==> src/rtl/cbfp_denorm.sv <==
// rtl/cbfp_denorm.sv - CBFP denormalizer: two-stage pipelined per-sample shift with block index check.
// Define CBFP_DENORM_SAT_EN to clamp out-of-range results instead of wrapping.
module cbfp_denorm #(
  parameter int IN_W      = 13,
  parameter int OUT_W     = 16,
  parameter int IDX_W     = 6,
  parameter int BIAS      = 9,
  parameter int N         = 512,
  parameter int BLOCK_LEN = 64
) (
  input  logic                    clk,
  input  logic                    rst,
  input  logic                    in_valid,
  output logic                    in_ready,
  input  logic signed [IN_W-1:0]  in_re,
  input  logic signed [IN_W-1:0]  in_im,
  input  logic [IDX_W-1:0]        in_idx0,
  input  logic [IDX_W-1:0]        in_idx1,
  output logic                    out_valid,
  input  logic                    out_ready,
  output logic signed [OUT_W-1:0] out_re,
  output logic signed [OUT_W-1:0] out_im,
  output logic                    out_last,
  output logic                    blk_err
);

  localparam int TW = IDX_W + 1;
  localparam int CW = (N > 1) ? $clog2(N) : 1;
  localparam int BW = (BLOCK_LEN > 1) ? $clog2(BLOCK_LEN) : 1;
  localparam logic [TW-1:0] BIAS_T   = TW'(BIAS);
  localparam logic [CW-1:0] LAST_CNT = CW'(N - 1);
  localparam logic [BW-1:0] BLK_LAST = BW'(BLOCK_LEN - 1);

`ifdef CBFP_DENORM_SAT_EN
  // Wide enough to hold the largest left shift plus a guard bit for range detection.
  localparam int WW = ((IN_W + BIAS > OUT_W) ? IN_W + BIAS : OUT_W) + 1;
  localparam logic signed [OUT_W-1:0] OUT_MAX = {1'b0, {(OUT_W-1){1'b1}}};
  localparam logic signed [OUT_W-1:0] OUT_MIN = {1'b1, {(OUT_W-1){1'b0}}};
  localparam logic signed [WW-1:0]    W_MAX   = WW'(OUT_MAX);
  localparam logic signed [WW-1:0]    W_MIN   = WW'(OUT_MIN);
`else
  // Working at OUT_W directly gives two's complement wrap for free.
  localparam int WW = OUT_W;
`endif

  function automatic logic signed [OUT_W-1:0] denorm(input logic signed [IN_W-1:0] x,
                                                     input logic [TW-1:0] t);
    logic signed [WW-1:0] w;
    w = {{(WW-IN_W){x[IN_W-1]}}, x};
    if (t >= BIAS_T) w = w >>> (t - BIAS_T);
    else             w = w <<< (BIAS_T - t);
`ifdef CBFP_DENORM_SAT_EN
    if (w > W_MAX)      return OUT_MAX;
    else if (w < W_MIN) return OUT_MIN;
    else                return w[OUT_W-1:0];
`else
    return w;
`endif
  endfunction

  logic                   s1_full;
  logic signed [IN_W-1:0] s1_re;
  logic signed [IN_W-1:0] s1_im;
  logic [TW-1:0]          s1_t;
  logic                   s1_last;
  logic [CW-1:0]          sample_cnt;
  logic [BW-1:0]          blk_cnt;
  logic [IDX_W-1:0]       ref0;
  logic [IDX_W-1:0]       ref1;
  logic                   s1_adv;
  logic                   in_xfer;

  assign s1_adv   = s1_full && (!out_valid || out_ready);
  assign in_ready = !s1_full || s1_adv;
  assign in_xfer  = in_valid && in_ready;

  always_ff @(posedge clk) begin
    if (rst) begin
      s1_full    <= 1'b0;
      s1_re      <= '0;
      s1_im      <= '0;
      s1_t       <= '0;
      s1_last    <= 1'b0;
      out_valid  <= 1'b0;
      out_re     <= '0;
      out_im     <= '0;
      out_last   <= 1'b0;
      blk_err    <= 1'b0;
      sample_cnt <= '0;
      blk_cnt    <= '0;
      ref0       <= '0;
      ref1       <= '0;
    end else begin
      if (in_xfer) begin
        s1_re      <= in_re;
        s1_im      <= in_im;
        s1_t       <= TW'(in_idx0) + TW'(in_idx1);
        s1_last    <= (sample_cnt == LAST_CNT);
        sample_cnt <= (sample_cnt == LAST_CNT) ? '0 : sample_cnt + 1'b1;
        blk_cnt    <= (blk_cnt == BLK_LAST || sample_cnt == LAST_CNT) ? '0 : blk_cnt + 1'b1;
        if (blk_cnt == '0) begin
          ref0 <= in_idx0;
          ref1 <= in_idx1;
        end else if (in_idx0 != ref0 || in_idx1 != ref1) begin
          blk_err <= 1'b1;
        end
      end

      if (in_xfer)     s1_full <= 1'b1;
      else if (s1_adv) s1_full <= 1'b0;

      // Output registers only change when a new sample moves in, so they hold under backpressure.
      if (s1_adv) begin
        out_valid <= 1'b1;
        out_re    <= denorm(s1_re, s1_t);
        out_im    <= denorm(s1_im, s1_t);
        out_last  <= s1_last;
      end else if (out_ready) begin
        out_valid <= 1'b0;
      end
    end
  end

endmodule

==> config.mk <==
export PLATFORM = asap7
export DESIGN_NAME = cbfp_denorm
export DESIGN_NICKNAME = d
export VERILOG_FILES = /design/src/rtl/cbfp_denorm.sv
export SDC_FILE = /design/constraint.sdc
export NUM_CORES = 1
export LEC_CHECK = 0
export ABC_AREA = 1
export BUFFER_PORTS_ARGS = -buffer_cell BUFx4_ASAP7_75t_R
export CORE_MARGIN = 2
export CORE_UTILIZATION = 32
export CORNER = WC
export CTS_CLUSTER_DIAMETER = 5
export CTS_CLUSTER_SIZE = 12
export DETAILED_ROUTE_END_ITERATION = 12
export PLACE_DENSITY_LB_ADDON = 0.12
export SYNTH_ARGS = -nofsm -noshare
export SYNTH_HDL_FRONTEND = slang
export SYNTH_SLANG_ARGS = --single-unit
==> constraint.sdc <==
# times in ps, capacitances in fF
create_clock -name clk -period 470 [get_ports clk]
set_input_delay 94 -clock clk [delete_from_list [all_inputs] [get_ports clk]]
set_output_delay 94 -clock clk [all_outputs]
set_load 5 [all_outputs]
==> reports/qor.log, run 1 <==
[die] starting utilization of the core area 0.328
[layout] fin nets 1233
[worst_setup_path] data required time at the worst endpoint 545 ps
[sta] RSZ-0062 raised after global routing yes
[placement] instance count after placement with tap cells included 1307
[worst_setup_path] CP max stage cell DFFHQNx1_ASAP7_75t_R
[cts] clock edge transition at the registers on the reported setup and hold paths 46 ps
[worst_setup_path] critical path class flip-flop to flip-flop
[placement] final weighted congestion of routability-driven global placement 0.581
[route] total wire length 3310 µm
[logic_synthesis] adder-cell share of the synthesized area 0.00856
[layout] area growth from synthesis to layout 19.4%
[worst_setup_path] maximum single-stage delay on the critical path 104 ps
[route] total M4 wirelength after detailed routing 215 µm
[sta] final worst slack -59.1 ps
[cts] TritonCTS clock tree built
[die] die footprint 543 µm²
[route] Post-DRT Antenna Nets 0
[layout] Post-Layout Cell Count 1331
[logic_synthesis] gate count of the mapped netlist 1026
[logic_synthesis] combinational family with the most area after synthesis compound AO/OA/AOI/OAI gates
[route] count of TritonRoute iterations in the first routing pass 3
[logic_synthesis] count of yosys warnings during synthesis 1
[logic_synthesis] flip-flop and latch count after synthesis 97
[logic_synthesis] syn nets 1073
[route] Remaining DRCs 0
[status] violations in the final reports negative setup slack
[worst_hold_path] kind of path behind the tightest hold check input pin to flip-flop
[die] number of I/O pins 78
[route] routed wire length per instance 2.48 µm
[layout] footprint of the multi-input gates 80.0 µm²
[worst_setup_path] Top Family by Delay on Critical Path compound AO/OA/AOI/OAI gates
[grt] total grt overflow 0
[layout] Diodes inserted 0
[sta] Slew Limit Headroom 0.295
[layout] share of layout cells above drive strength 1 0.356
[worst_setup_path] data arrival time of the worst path 604 ps
[logic_synthesis] portion of the post-synthesis area used by sequential elements 0.237
[route] drt via density 7.14
[job] max-cap check violation count 0
[worst_setup_path] critical path startpoint s1_t[2]$_SDFFE_PP0P_
[worst_setup_path] Worst Path Max Fanout 11
[worst_hold_path] startpoint of the most critical hold path in_im[6]
[route] Routed M2 length 1580 µm
[cts] Clock Root Buffer BUFx4_ASAP7_75t_R
[grt] maximum number of pins on one net before global-route repair 43
[placement] post-detail-place hpwl 2760 µm
[worst_setup_path] cell repeated most along the worst path OAI21x1_ASAP7_75t_R
[layout] most common cell after layout, fill and taps aside AOI21x1_ASAP7_75t_R
[cts] clock buffers created by TritonCTS 9
[route] M3 WL post-DR 1450 µm
[route] iteration-0 DRC count of the detailed router 184
[logic_synthesis] library cells used by synthesis 31
[sta] time the final worst path needs with I/O delays and setup 529 ps
[layout] leading cell types in the layout, fill and taps excluded 163 x AOI21x1_ASAP7_75t_R, 107 x INVx1_ASAP7_75t_R, 104 x OAI21x1_ASAP7_75t_R
[sta] Setup violations, final 32
[worst_setup_path] Worst Path Buf+Inv 3
[sta] Final Hold Fails 0
[cts] clock latency at the later pin of the worst-skew pair 104 ps
[grt] via count of the first global-routing pass 8369
[sta] setup TNS -1444 ps
[worst_setup_path] kind of capture point of the worst setup path flip-flop
[die] Horiz. Die Dim 23.3 µm
[die] vertical die dimension 23.3 µm
[die] placeable core area 363 µm²
[cts] H-tree levels 3
[sta] slew of the pin with the lowest slew margin 226 ps
[worst_setup_path] chain of cells forming the critical path NAND2x2, OAI21x1, AOI21x1, INVx2, OAI21x1, BUFx10, BUFx2, NAND2x1, NAND2x1, NAND3x1, OAI21x1, OAI21x1, OAI21x1, AOI21x1
[cts] buffer depth of the longest clock path 2
[logic_synthesis] xor/xnor cell area share of the yosys netlist 0.0215
[pwr] Pleak 1800 nW
[die] total number of placement rows 70
[sta] Tcrit/Tclk final 1.13
[layout] footprint of the flip-flops and latches 28.3 µm²
[sta] max-slew violation count 0
[logic_synthesis] mapped cell area 119 µm²
[sta] skew final 8.46 ps
[grt] global-route wire length before repair 4990 µm
[cts] Sink Count 97
[logic_synthesis] syn avg cell area 0.116 µm²
[placement] count of input and output buffers 77
[worst_setup_path] worst reg2reg startpoint s1_t[2]$_SDFFE_PP0P_
[pwr] overall power of the completed layout 673 µW
[pwr] power density over cell area 4720 nW/µm²
[worst_setup_path] crit start category flip-flop
[status] status finished, violations left
[placement] setup slack after placement -81.7 ps
[route] total number of vias 9504
[logic_synthesis] share of the synthesized area in compound gates (AO/OA/AOI/OAI) 0.431
[grt] Overall Global Routing Usage 0.0740
[layout] share of the core filled with cells in the final layout 0.392
[logic_synthesis] simple-gate share of the synthesized area 0.201
[pwr] worst ir drop on vdd 1.43 mV
[layout] fill count 1904
[cts] cts-stage hold buffer count 0
[sta] achievable clock frequency 1890 MHz
what timing repair did:
| item | in CTS | in global routing |
|---|---|---|
| setup buffers | 2 | 3 |
| cloned | 0 | 3 |
| gates resized for setup | 28 | 9 |
| pin swaps | 25 | 32 |
| setup endpoints to repair | 32 | 33 |
synth_stat cells, drive strengths merged:
master	instances	area [µm²]
AOI211	15	2.62
OR2	1	0.0875
AND5	2	0.233
INV	119	5.25
DFFHQN	97	28.3
XNOR2	2	0.321
NOR2	53	4.64
OA21	83	8.47
XOR2	14	2.25
AND2	31	2.71
NAND3	26	4.17
OA211	13	1.52
NOR3	2	0.321
AOI22	10	1.46
AND4	4	0.408
AO21	66	5.77
NAND2	79	6.97
BUF	85	6.85
OAI21	104	12.1
OR3	20	1.75
FA	5	1.02
AOI221	1	0.204
AND3	30	2.62
AOI21	163	19.0
OA22	1	0.146
sequential cells by signal, indices dropped and copies added (netlist names):
| register | cells |
|---|---|
| out_last | 1 |
| blk_err | 1 |
| s1_im | 13 |
| s1_re | 13 |
| s1_t | 7 |
| sample_cnt | 9 |
| s1_full | 1 |
| out_valid | 1 |
| ref0 | 6 |
| s1_last | 1 |
| out_re | 16 |
| ref1 | 6 |
| out_im | 16 |
| blk_cnt | 6 |
final timing paths:
kind                           endpoint  cells past startpoint  slack (ps)
min               s1_im[6]$_SDFFE_PP0P_                      2          31
max reg2reg      out_re[1]$_SDFFE_PP0P_                     14         -59
max              out_re[1]$_SDFFE_PP0P_                     14         -59
min reg2reg  sample_cnt[8]$_SDFFE_PP0P_                      1          79
kinds of logic (layout without fill, tap and decap cells):
logic type               after synthesis  in the layout
AO/OA/AOI/OAI                        456            456
buffers and inverters                204            369
adder cells (fa/ha/maj)                5              5
AND/OR/NAND/NOR                      248            248
flip-flops                            97             97
XOR/XNOR                              16             16
layout make-up:
class | count | share of cell area
sequential | 97 | 0.199
clock buffer | 14 | 0.0128
clock inverter | 2 | 0.00154
tap | 140 | 0.0287
multi-input combinational | 725 | 0.562
timing repair buffer | 234 | 0.158
inverter | 119 | 0.0381
worst register-to-register path: cells and delay by family (launching register included):
kind / cells / stage delay [ps]
AOI/OAI and AO/OA: 7 / 202
buffers and inverters: 3 / 108
DFF: 1 / 104
and+or+nand+nor: 4 / 86
routing by layer:
layer  share of wire  global-route usage  vias to the layer above
M1                 -                   -                     3773
M2              0.48               0.197                     5322
M3              0.44               0.131                      366
M4             0.065              0.0197                       43
M5             0.018              0.0139                        0
M6                 0                   0                        0
M7                 0                   0                        -
stage by stage:
stage | instance area (µm²) | hold WS (ps)
global placement | 138 | 78.6
CTS | 142 | 25.0
floorplan | 120 | 76.3
finish | 142 | 31.5
global route | 142 | 18.2
detailed placement | 138 | 79.4
power by group:
part / internal (mW) / leakage [nW] / switching, mW
Combinational: 0.136 / 1500 / 0.191
Sequential: 0.208 / 266 / 0.00930
Clock: 0.0592 / 36.7 / 0.0670
Note: power is estimated with default switching activity, not from simulation.
==> run 2: changes to the inputs <==
- ABC_AREA: 1 -> default
- PLACE_DENSITY_LB_ADDON: 0.12 -> 0.2
==> reports/qor.log, run 2 <==
[worst_hold_path] kind of path behind the tightest hold check input pin to flip-flop
[logic_synthesis] library cells used by synthesis 39 [+26%]
[layout] largest registers ranked by flip-flop count out_im x16, out_re x16
[sta] RSZ-0062 raised after global routing yes
[logic_synthesis] cell types occupying the most area after synthesis DFFHQNx1_ASAP7_75t_R 25%, OA211x2_ASAP7_75t_R 12%, BUFx2_ASAP7_75t_R 7.0%, NAND2x1_ASAP7_75t_R 6.1%, OA21x2_ASAP7_75t_R 5.9%
[sta] slew of the pin with the lowest slew margin 153 ps [-72.4 ps]
[worst_setup_path] crit start category flip-flop
[worst_setup_path] Top Family by Delay on Critical Path simple AND/OR/NAND/NOR gates
[sta] skew final 9.56 ps [+1.09 ps]
[logic_synthesis] most numerous cell in the Yosys netlist OA211x2_ASAP7_75t_R
[cts] Clock Root Buffer BUFx4_ASAP7_75t_R
[grt] via count of the first global-routing pass 8480 [+1.3%]
[sta] achievable clock frequency 1870 MHz [-0.95%]
[die] placeable core area 350 µm² [-3.6%]
[placement] post-detail-place hpwl 2840 µm [+2.9%]
[cts] clock buffers created by TritonCTS 9 [unchanged]
[logic_synthesis] synth cell count leaders 121 x OA211x2_ASAP7_75t_R, 109 x BUFx2_ASAP7_75t_R, 97 x DFFHQNx1_ASAP7_75t_R, 87 x INVx1_ASAP7_75t_R, 79 x NAND2x1_ASAP7_75t_R
[logic_synthesis] dominant register cell in the synthesized netlist DFFHQNx1_ASAP7_75t_R
[die] total number of placement rows 69 [-1.4%]
[placement] setup slack after placement -103 ps [-21.7 ps]
[sta] Tcrit/Tclk final 1.14 [+0.0108]
[sta] setup TNS -1321 ps [+123 ps]
[route] routed wire length per instance 2.70 µm [+8.6%]
[die] die footprint 524 µm² [-3.5%]
[cts] Sink Count 97 [unchanged]
[grt] maximum number of pins on one net before global-route repair 33 [-23%]
[die] Horiz. Die Dim 22.9 µm [-1.8%]
[grt] global-route wire length before repair 5080 µm [+1.9%]
[cts] TritonCTS clock tree built
[route] total number of vias 9757 [+2.7%]
[sta] Setup violations, final 32 [unchanged]
[layout] leading cell types in the layout, fill and taps excluded 137 x BUFx2_ASAP7_75t_R, 121 x OA211x2_ASAP7_75t_R, 95 x DFFHQNx1_ASAP7_75t_R
[job] max-cap check violation count 0 [unchanged]
[route] Post-DRT Antenna Nets 0 [unchanged]
[cts] buffer depth of the longest clock path 2 [unchanged]
[logic_synthesis] share of the synthesized area in the top cell type 0.248 [+0.0104]
[logic_synthesis] mapped cell area 114 µm² [-4.2%]
[logic_synthesis] proportion of register bits with asynchronous set or reset after synthesis 0 [unchanged]
[cts] clock edge transition at the registers on the reported setup and hold paths 51 ps [+4 ps]
[logic_synthesis] library cell with the largest summed area after synthesis DFFHQNx1_ASAP7_75t_R
[route] count of TritonRoute iterations in the first routing pass 4 [+1]
[grt] GR M2 Demand/Resource 0.190 [-0.00612]
[layout] most common cell after layout, fill and taps aside BUFx2_ASAP7_75t_R
[grt] total grt overflow 0 [unchanged]
[logic_synthesis] portion of the post-synthesis area used by sequential elements 0.248 [+0.0104]
[worst_setup_path] critical path class flip-flop to flip-flop
[worst_setup_path] worst reg2reg path depth 9 [-5]
[placement] count of input and output buffers 77 [unchanged]
[cts] clock latency at the later pin of the worst-skew pair 107 ps [+3 ps]
[die] vertical die dimension 22.9 µm [-1.8%]
[route] iteration-0 DRC count of the detailed router 224 [+22%]
[logic_synthesis] count of yosys warnings during synthesis 1 [unchanged]
[worst_setup_path] Worst Path Max Fanout 9 [-2]
[grt] M3 usage in global routing 0.145 [+0.0143]
[route] Remaining DRCs 0 [unchanged]
[pwr] worst ir drop on vdd 1.52 mV [+6.4%]
[cts] H-tree levels 3 [unchanged]
[worst_setup_path] maximum single-stage delay on the critical path 131 ps [+27 ps]
[worst_hold_path] Hold Path Cell Cnt 2 [unchanged]
[layout] share of layout cells above drive strength 1 0.527 [+0.171]
[sta] time the final worst path needs with I/O delays and setup 534 ps [+5.05 ps]
[layout] fin nets 1189 [-3.6%]
[grt] highest-utilization routing layer at the global route stage M2
[grt] M4 Use GR 0.0262 [+0.00654]
[worst_setup_path] chain of cells forming the critical path BUFx4f, AND3x4, AND4x1, OR3x1, BUFx3, OA211x2, OR3x1, AND3x1, OAI22x1
[layout] area growth from synthesis to layout 20.8%
[worst_setup_path] data required time at the worst endpoint 549 ps [+4 ps]
[logic_synthesis] syn nets 1017 [-5.2%]
[sta] max-slew violation count 0 [unchanged]
[layout] Diodes inserted 0 [unchanged]
[worst_setup_path] kind of capture point of the worst setup path flip-flop
[sta] Final Hold Fails 0 [unchanged]
[logic_synthesis] flip-flop and latch count after synthesis 97 [unchanged]
[logic_synthesis] syn avg cell area 0.118 µm² [+1.3%]
[pwr] power density over cell area 4880 nW/µm² [+3.3%]
[pwr] Pleak 1790 nW [-0.53%]
[logic_synthesis] gate count of the mapped netlist 970 [-5.5%]
[grt] Overall Global Routing Usage 0.0769 [+0.00295]
[worst_setup_path] CP max stage cell DFFHQNx3_ASAP7_75t_R
[route] drt via density 7.59 [+6.3%]
[status] violations in the final reports negative setup slack
[placement] final weighted congestion of routability-driven global placement 0.590 [+1.4%]
[worst_setup_path] data arrival time of the worst path 613 ps [+9 ps]
[sta] Slew Limit Headroom 0.521 [+0.226]
[die] starting utilization of the core area 0.326 [-0.00192]
[worst_setup_path] Crit path depth 9 [-5]
[die] number of I/O pins 78 [unchanged]
[worst_setup_path] cell repeated most along the worst path OR3x1_ASAP7_75t_R
[route] total wire length 3470 µm [+4.8%]
[worst_setup_path] Worst Path Buf+Inv 2 [-1]
[pwr] overall power of the completed layout 673 µW [about the same]
[status] status finished, violations left
[sta] final worst slack -64.1 ps [-5.05 ps]
-- run 2: changes by cell type after synthesis, moves of 14 or more --
cell	change
OR2x2_ASAP7_75t_R	+18
BUFx2_ASAP7_75t_R	+41
AO221x1_ASAP7_75t_R	+14
NAND3x1_ASAP7_75t_R	-23
OA211x2_ASAP7_75t_R	+108
OAI21x1_ASAP7_75t_R	-78
AND4x1_ASAP7_75t_R	+14
INVx1_ASAP7_75t_R	-30
NOR2x1_ASAP7_75t_R	-33
OA21x2_ASAP7_75t_R	-17
AOI21x1_ASAP7_75t_R	-142
-- run 2: timing repair --
item | in CTS | in global routing
pin swaps | 3 | 9
gates cloned | 1 | 1
setup buffers | 6 | 9
hold buffers | 0 | 0
setup endpoints to repair | 33 | 34
gates resized for setup | 32 | 15
-- run 2: cell type report --
cell class	count	area [µm²]
inverter	87	3.91
timing repair buffer	286	26.1
multi-input combinational	661	73.5
fill	1817	212
clock buffer	10	1.04
tap	138	4.02
clock inverter	6	1.11
sequential	97	28.3
-- run 2: power by group --
group | internal [mW] | leakage, nW | total (mW) | switching [mW]
registers | 0.209 | 266 | 0.220 | 0.0107
logic | 0.168 | 1500 | 0.339 | 0.169
clock network | 0.0386 | 29.7 | 0.114 | 0.0757
total | 0.416 | 1790 | 0.673 | 0.255
-- run 2: path summary, 6_finish.rpt --
check	startpoint	end	slack, ps
worst min-delay path	rst	out_im[10]$_SDFFE_PP0P_	24
worst max register to register	s1_t[0]$_SDFFE_PP0P_	out_re[4]$_SDFFE_PP0P_	-64
worst min register to register	blk_err$_SDFFE_PP0P_	blk_err$_SDFFE_PP0P_	79
worst max-delay path	s1_t[0]$_SDFFE_PP0P_	out_re[4]$_SDFFE_PP0P_	-64
-- run 2: logic make-up after synthesis --
| kind of cell | after synthesis | share of synthesized area |
|---|---|---|
| xor gates and xnor gates | 28 | 0.0393 |
| adders and majority gates | 5 | 0.00894 |
| buffers and inverters | 212 | 0.118 |
| and+or+nand+nor | 257 | 0.207 |
| AOI/OAI and AO/OA | 371 | 0.379 |
| DFF | 97 | 0.248 |
-- run 2: per-layer routing --
| metal | vias to the layer above | routed length, µm | share of wire |
|---|---|---|---|
| M6 | 0 | 0 | 0 |
| M3 | 471 | 1590 | 0.46 |
| M2 | 5451 | 1540 | 0.45 |
| M7 | - | 0 | 0 |
| M4 | 57 | 271 | 0.078 |
| M1 | 3778 | - | - |
| M5 | 0 | 58 | 0.017 |
-- run 2: through the flow --
step,area (µm²),hold slack [ps],std cells,utilization
after global placement,133,78.8,1252,0.380
after CTS,137,17.6,1275,0.390
after global routing,138,14.3,1285,0.394
after floorplan,116,76.3,970,-
final,138,24.0,1285,0.394
after detailed placement,133,80.0,1252,0.380
==> run 3: changes to the inputs <==
- ABC_AREA: default -> 1
==> reports/qor.log, run 3 (synthesis gave the netlist of run 1 again) <==
[worst_setup_path] Worst Path Max Fanout 6 [-3]
[cts] clock buffers created by TritonCTS 9 [unchanged]
[route] drt via density 7.05 [-7.2%]
[layout] largest registers ranked by flip-flop count out_im x16, out_re x16
[placement] post-detail-place hpwl 2690 µm [-5.2%]
[worst_setup_path] RR Endpoint out_im[14]$_SDFFE_PP0P_
[worst_setup_path] data required time at the worst endpoint 549 ps [about the same]
[layout] footprint of the multi-input gates 79.3 µm² [+7.9%]
[route] routed wire length per instance 2.41 µm [-11%]
[placement] setup slack after placement -81.5 ps [+21.9 ps]
[cts] buffer depth of the longest clock path 2 [unchanged]
[sta] achievable clock frequency 1870 MHz [-0.37%]
[worst_setup_path] data arrival time of the worst path 615 ps [+2 ps]
[pwr] power density over cell area 4780 nW/µm² [-2.0%]
[placement] final weighted congestion of routability-driven global placement 0.595 [+0.93%]
[route] total M4 wirelength after detailed routing 237 µm [-13%]
[die] placeable core area 363 µm² [+3.8%]
[worst_setup_path] worst reg2reg startpoint s1_t[1]$_SDFFE_PP0P_
[route] total wire length 3210 µm [-7.4%]
[layout] fin nets 1237 [+4.0%]
[pwr] worst ir drop on vdd 1.33 mV [-13%]
[worst_hold_path] kind of path behind the tightest hold check input pin to flip-flop
[layout] leading cell types in the layout, fill and taps excluded 163 x AOI21x1_ASAP7_75t_R, 108 x INVx1_ASAP7_75t_R, 104 x OAI21x1_ASAP7_75t_R
[sta] RSZ-0062 raised after global routing yes
[worst_setup_path] critical path class flip-flop to flip-flop
[layout] fill count 1921 [+5.7%]
[route] Routed M2 length 1470 µm [-4.5%]
[sta] skew final 8.35 ps [-1.21 ps]
[sta] max-slew violation count 0 [unchanged]
[grt] maximum number of pins on one net before global-route repair 43 [+30%]
[sta] Final Hold Fails 0 [unchanged]
[worst_hold_path] startpoint of the most critical hold path in_im[12]
[route] Post-DRT Antenna Nets 0 [unchanged]
[worst_hold_path] Hold Path Cell Cnt 2 [unchanged]
[placement] count of input and output buffers 77 [unchanged]
[status] status finished, violations left
[grt] Overall Global Routing Usage 0.0719 [-0.00506]
[placement] instance count after placement with tap cells included 1308 [+4.5%]
[cts] clock edge transition at the registers on the reported setup and hold paths 47 ps [-4 ps]
[route] M3 WL post-DR 1440 µm [-9.7%]
[die] Horiz. Die Dim 23.3 µm [+1.8%]
[cts] Sink Count 97 [unchanged]
[worst_setup_path] kind of capture point of the worst setup path flip-flop
[grt] total grt overflow 0 [unchanged]
[route] Remaining DRCs 0 [unchanged]
[die] number of I/O pins 78 [unchanged]
[layout] Post-Layout Cell Count 1335 [+3.9%]
[cts] TritonCTS clock tree built
[grt] via count of the first global-routing pass 8316 [-1.9%]
[worst_setup_path] setup slack of the worst register-to-register path -66 ps [-2 ps]
[layout] Diodes inserted 0 [unchanged]
[sta] final worst slack -66.1 ps [-1.96 ps]
[sta] Setup violations, final 32 [unchanged]
[layout] most common cell after layout, fill and taps aside AOI21x1_ASAP7_75t_R
[route] count of TritonRoute iterations in the first routing pass 4 [unchanged]
[pwr] Pleak 1790 nW [about the same]
[worst_hold_path] Hold Path Sink s1_im[12]$_SDFFE_PP0P_
[die] total number of placement rows 70 [+1.4%]
[worst_setup_path] worst reg2reg path depth 12 [+3]
[sta] worst hold margin 33.4 ps [+9.43 ps]
[sta] Slew Limit Headroom 0.312 [-0.209]
[sta] Tcrit/Tclk final 1.14 [+0.00416]
[grt] global-route wire length before repair 4830 µm [-5.0%]
[sta] time the final worst path needs with I/O delays and setup 536 ps [+1.96 ps]
[layout] footprint of the flip-flops and latches 28.3 µm² [unchanged]
[layout] area growth from synthesis to layout 19.1%
[cts] clock latency at the later pin of the worst-skew pair 103 ps [-3 ps]
[sta] slew of the pin with the lowest slew margin 220 ps [+66.9 ps]
[layout] share of layout cells above drive strength 1 0.354 [-0.173]
[job] max-cap check violation count 0 [unchanged]
[cts] cts-stage hold buffer count 0 [unchanged]
[route] total number of vias 9409 [-3.6%]
[cts] Clock Root Buffer BUFx4_ASAP7_75t_R
[worst_setup_path] crit start category flip-flop
[die] die footprint 543 µm² [+3.6%]
[status] violations in the final reports negative setup slack
[die] vertical die dimension 23.3 µm [+1.8%]
[cts] H-tree levels 3 [unchanged]
[route] iteration-0 DRC count of the detailed router 89 [-60%]
[sta] setup TNS -1647 ps [-326 ps]
[die] starting utilization of the core area 0.328 [+0.00192]
[run 3: changes by cell type in the layout (fill, tap and decap cells not counted), sizes merged, moves of 17 or more]
cell	delta
AOI21	+142
NOR2	+32
BUF	-45
OA211	-108
OA21	+17
NAND3	+22
OAI21	+78
INV	+30
OR2	-18
[run 3: cell type report]
type	instances	share of cell area
clock inverter	3	0.00329
clock buffer	13	0.0133
timing repair buffer	238	0.159
sequential	97	0.200
multi-input combinational	725	0.559
inverter	119	0.0380
tap	140	0.0288
[run 3: timing repair]
action,4_1_cts,5_1_grt
hold endpoints to repair,0,0
setup buffers,4,4
gates cloned,3,0
pin swaps,7,33
endpoints found under the setup margin,32,32
gates resized for setup,18,10
[run 3: where the power goes]
group	switching, mW	total [mW]	internal, mW
logic	0.190	0.329	0.137
registers	0.00851	0.217	0.208
clock network	0.0682	0.132	0.0638
[run 3: critical path, cell delays in order (launching register included)]
cell	delay [ps]
DFFHQNx2_ASAP7_75t_R	111
NAND2x2_ASAP7_75t_R	32
AND2x2_ASAP7_75t_R	40
OAI21x1_ASAP7_75t_R	31
NAND2x2_ASAP7_75t_R	44
BUFx6f_ASAP7_75t_R	39
BUFx2_ASAP7_75t_R	30
AO21x1_ASAP7_75t_R	34
AOI21x1_ASAP7_75t_R	19
NOR2x1_ASAP7_75t_R	36
AO21x1_ASAP7_75t_R	48
OAI21x1_ASAP7_75t_R	26
AOI21x1_ASAP7_75t_R	20
[run 3: metrics by stage]
stage | power [mW] | area [µm²] | utilization
2_1_floorplan | 0.467 | 120 | -
3_3_place_gp | 0.545 | 138 | 0.379
3_5_place_dp | 0.545 | 138 | 0.379
4_1_cts | 0.678 | 141 | 0.388
5_1_grt | 0.704 | 142 | 0.391
6_report | 0.678 | 142 | 0.391
[run 3: layer usage]
| layer | track usage | part of all wire | vias up |
|---|---|---|---|
| M1 | - | - | 3784 |
| M2 | 0.184 | 0.46 | 5204 |
| M3 | 0.130 | 0.45 | 370 |
| M4 | 0.0229 | 0.074 | 51 |
| M5 | 0.0138 | 0.019 | 0 |
| M6 | 0 | 0 | 0 |
| M7 | 0 | 0 | - |
[run 3: worst max path at each step]
stage | startpoint | endpoint | cells past startpoint
after floorplan | s1_t[2]$_SDFFE_PP0P_ | out_re[10]$_SDFFE_PP0P_ | 14
after global placement | in_idx1[0] | s1_t[5]$_SDFFE_PP0P_ | 13
after detailed placement | in_idx1[0] | s1_t[5]$_SDFFE_PP0P_ | 13
after CTS | s1_t[1]$_SDFFE_PP0P_ | out_re[1]$_SDFFE_PP0P_ | 12
after global routing | s1_t[1]$_SDFFE_PP0P_ | out_re[2]$_SDFFE_PP0P_ | 13
final | s1_t[1]$_SDFFE_PP0P_ | out_im[14]$_SDFFE_PP0P_ | 12
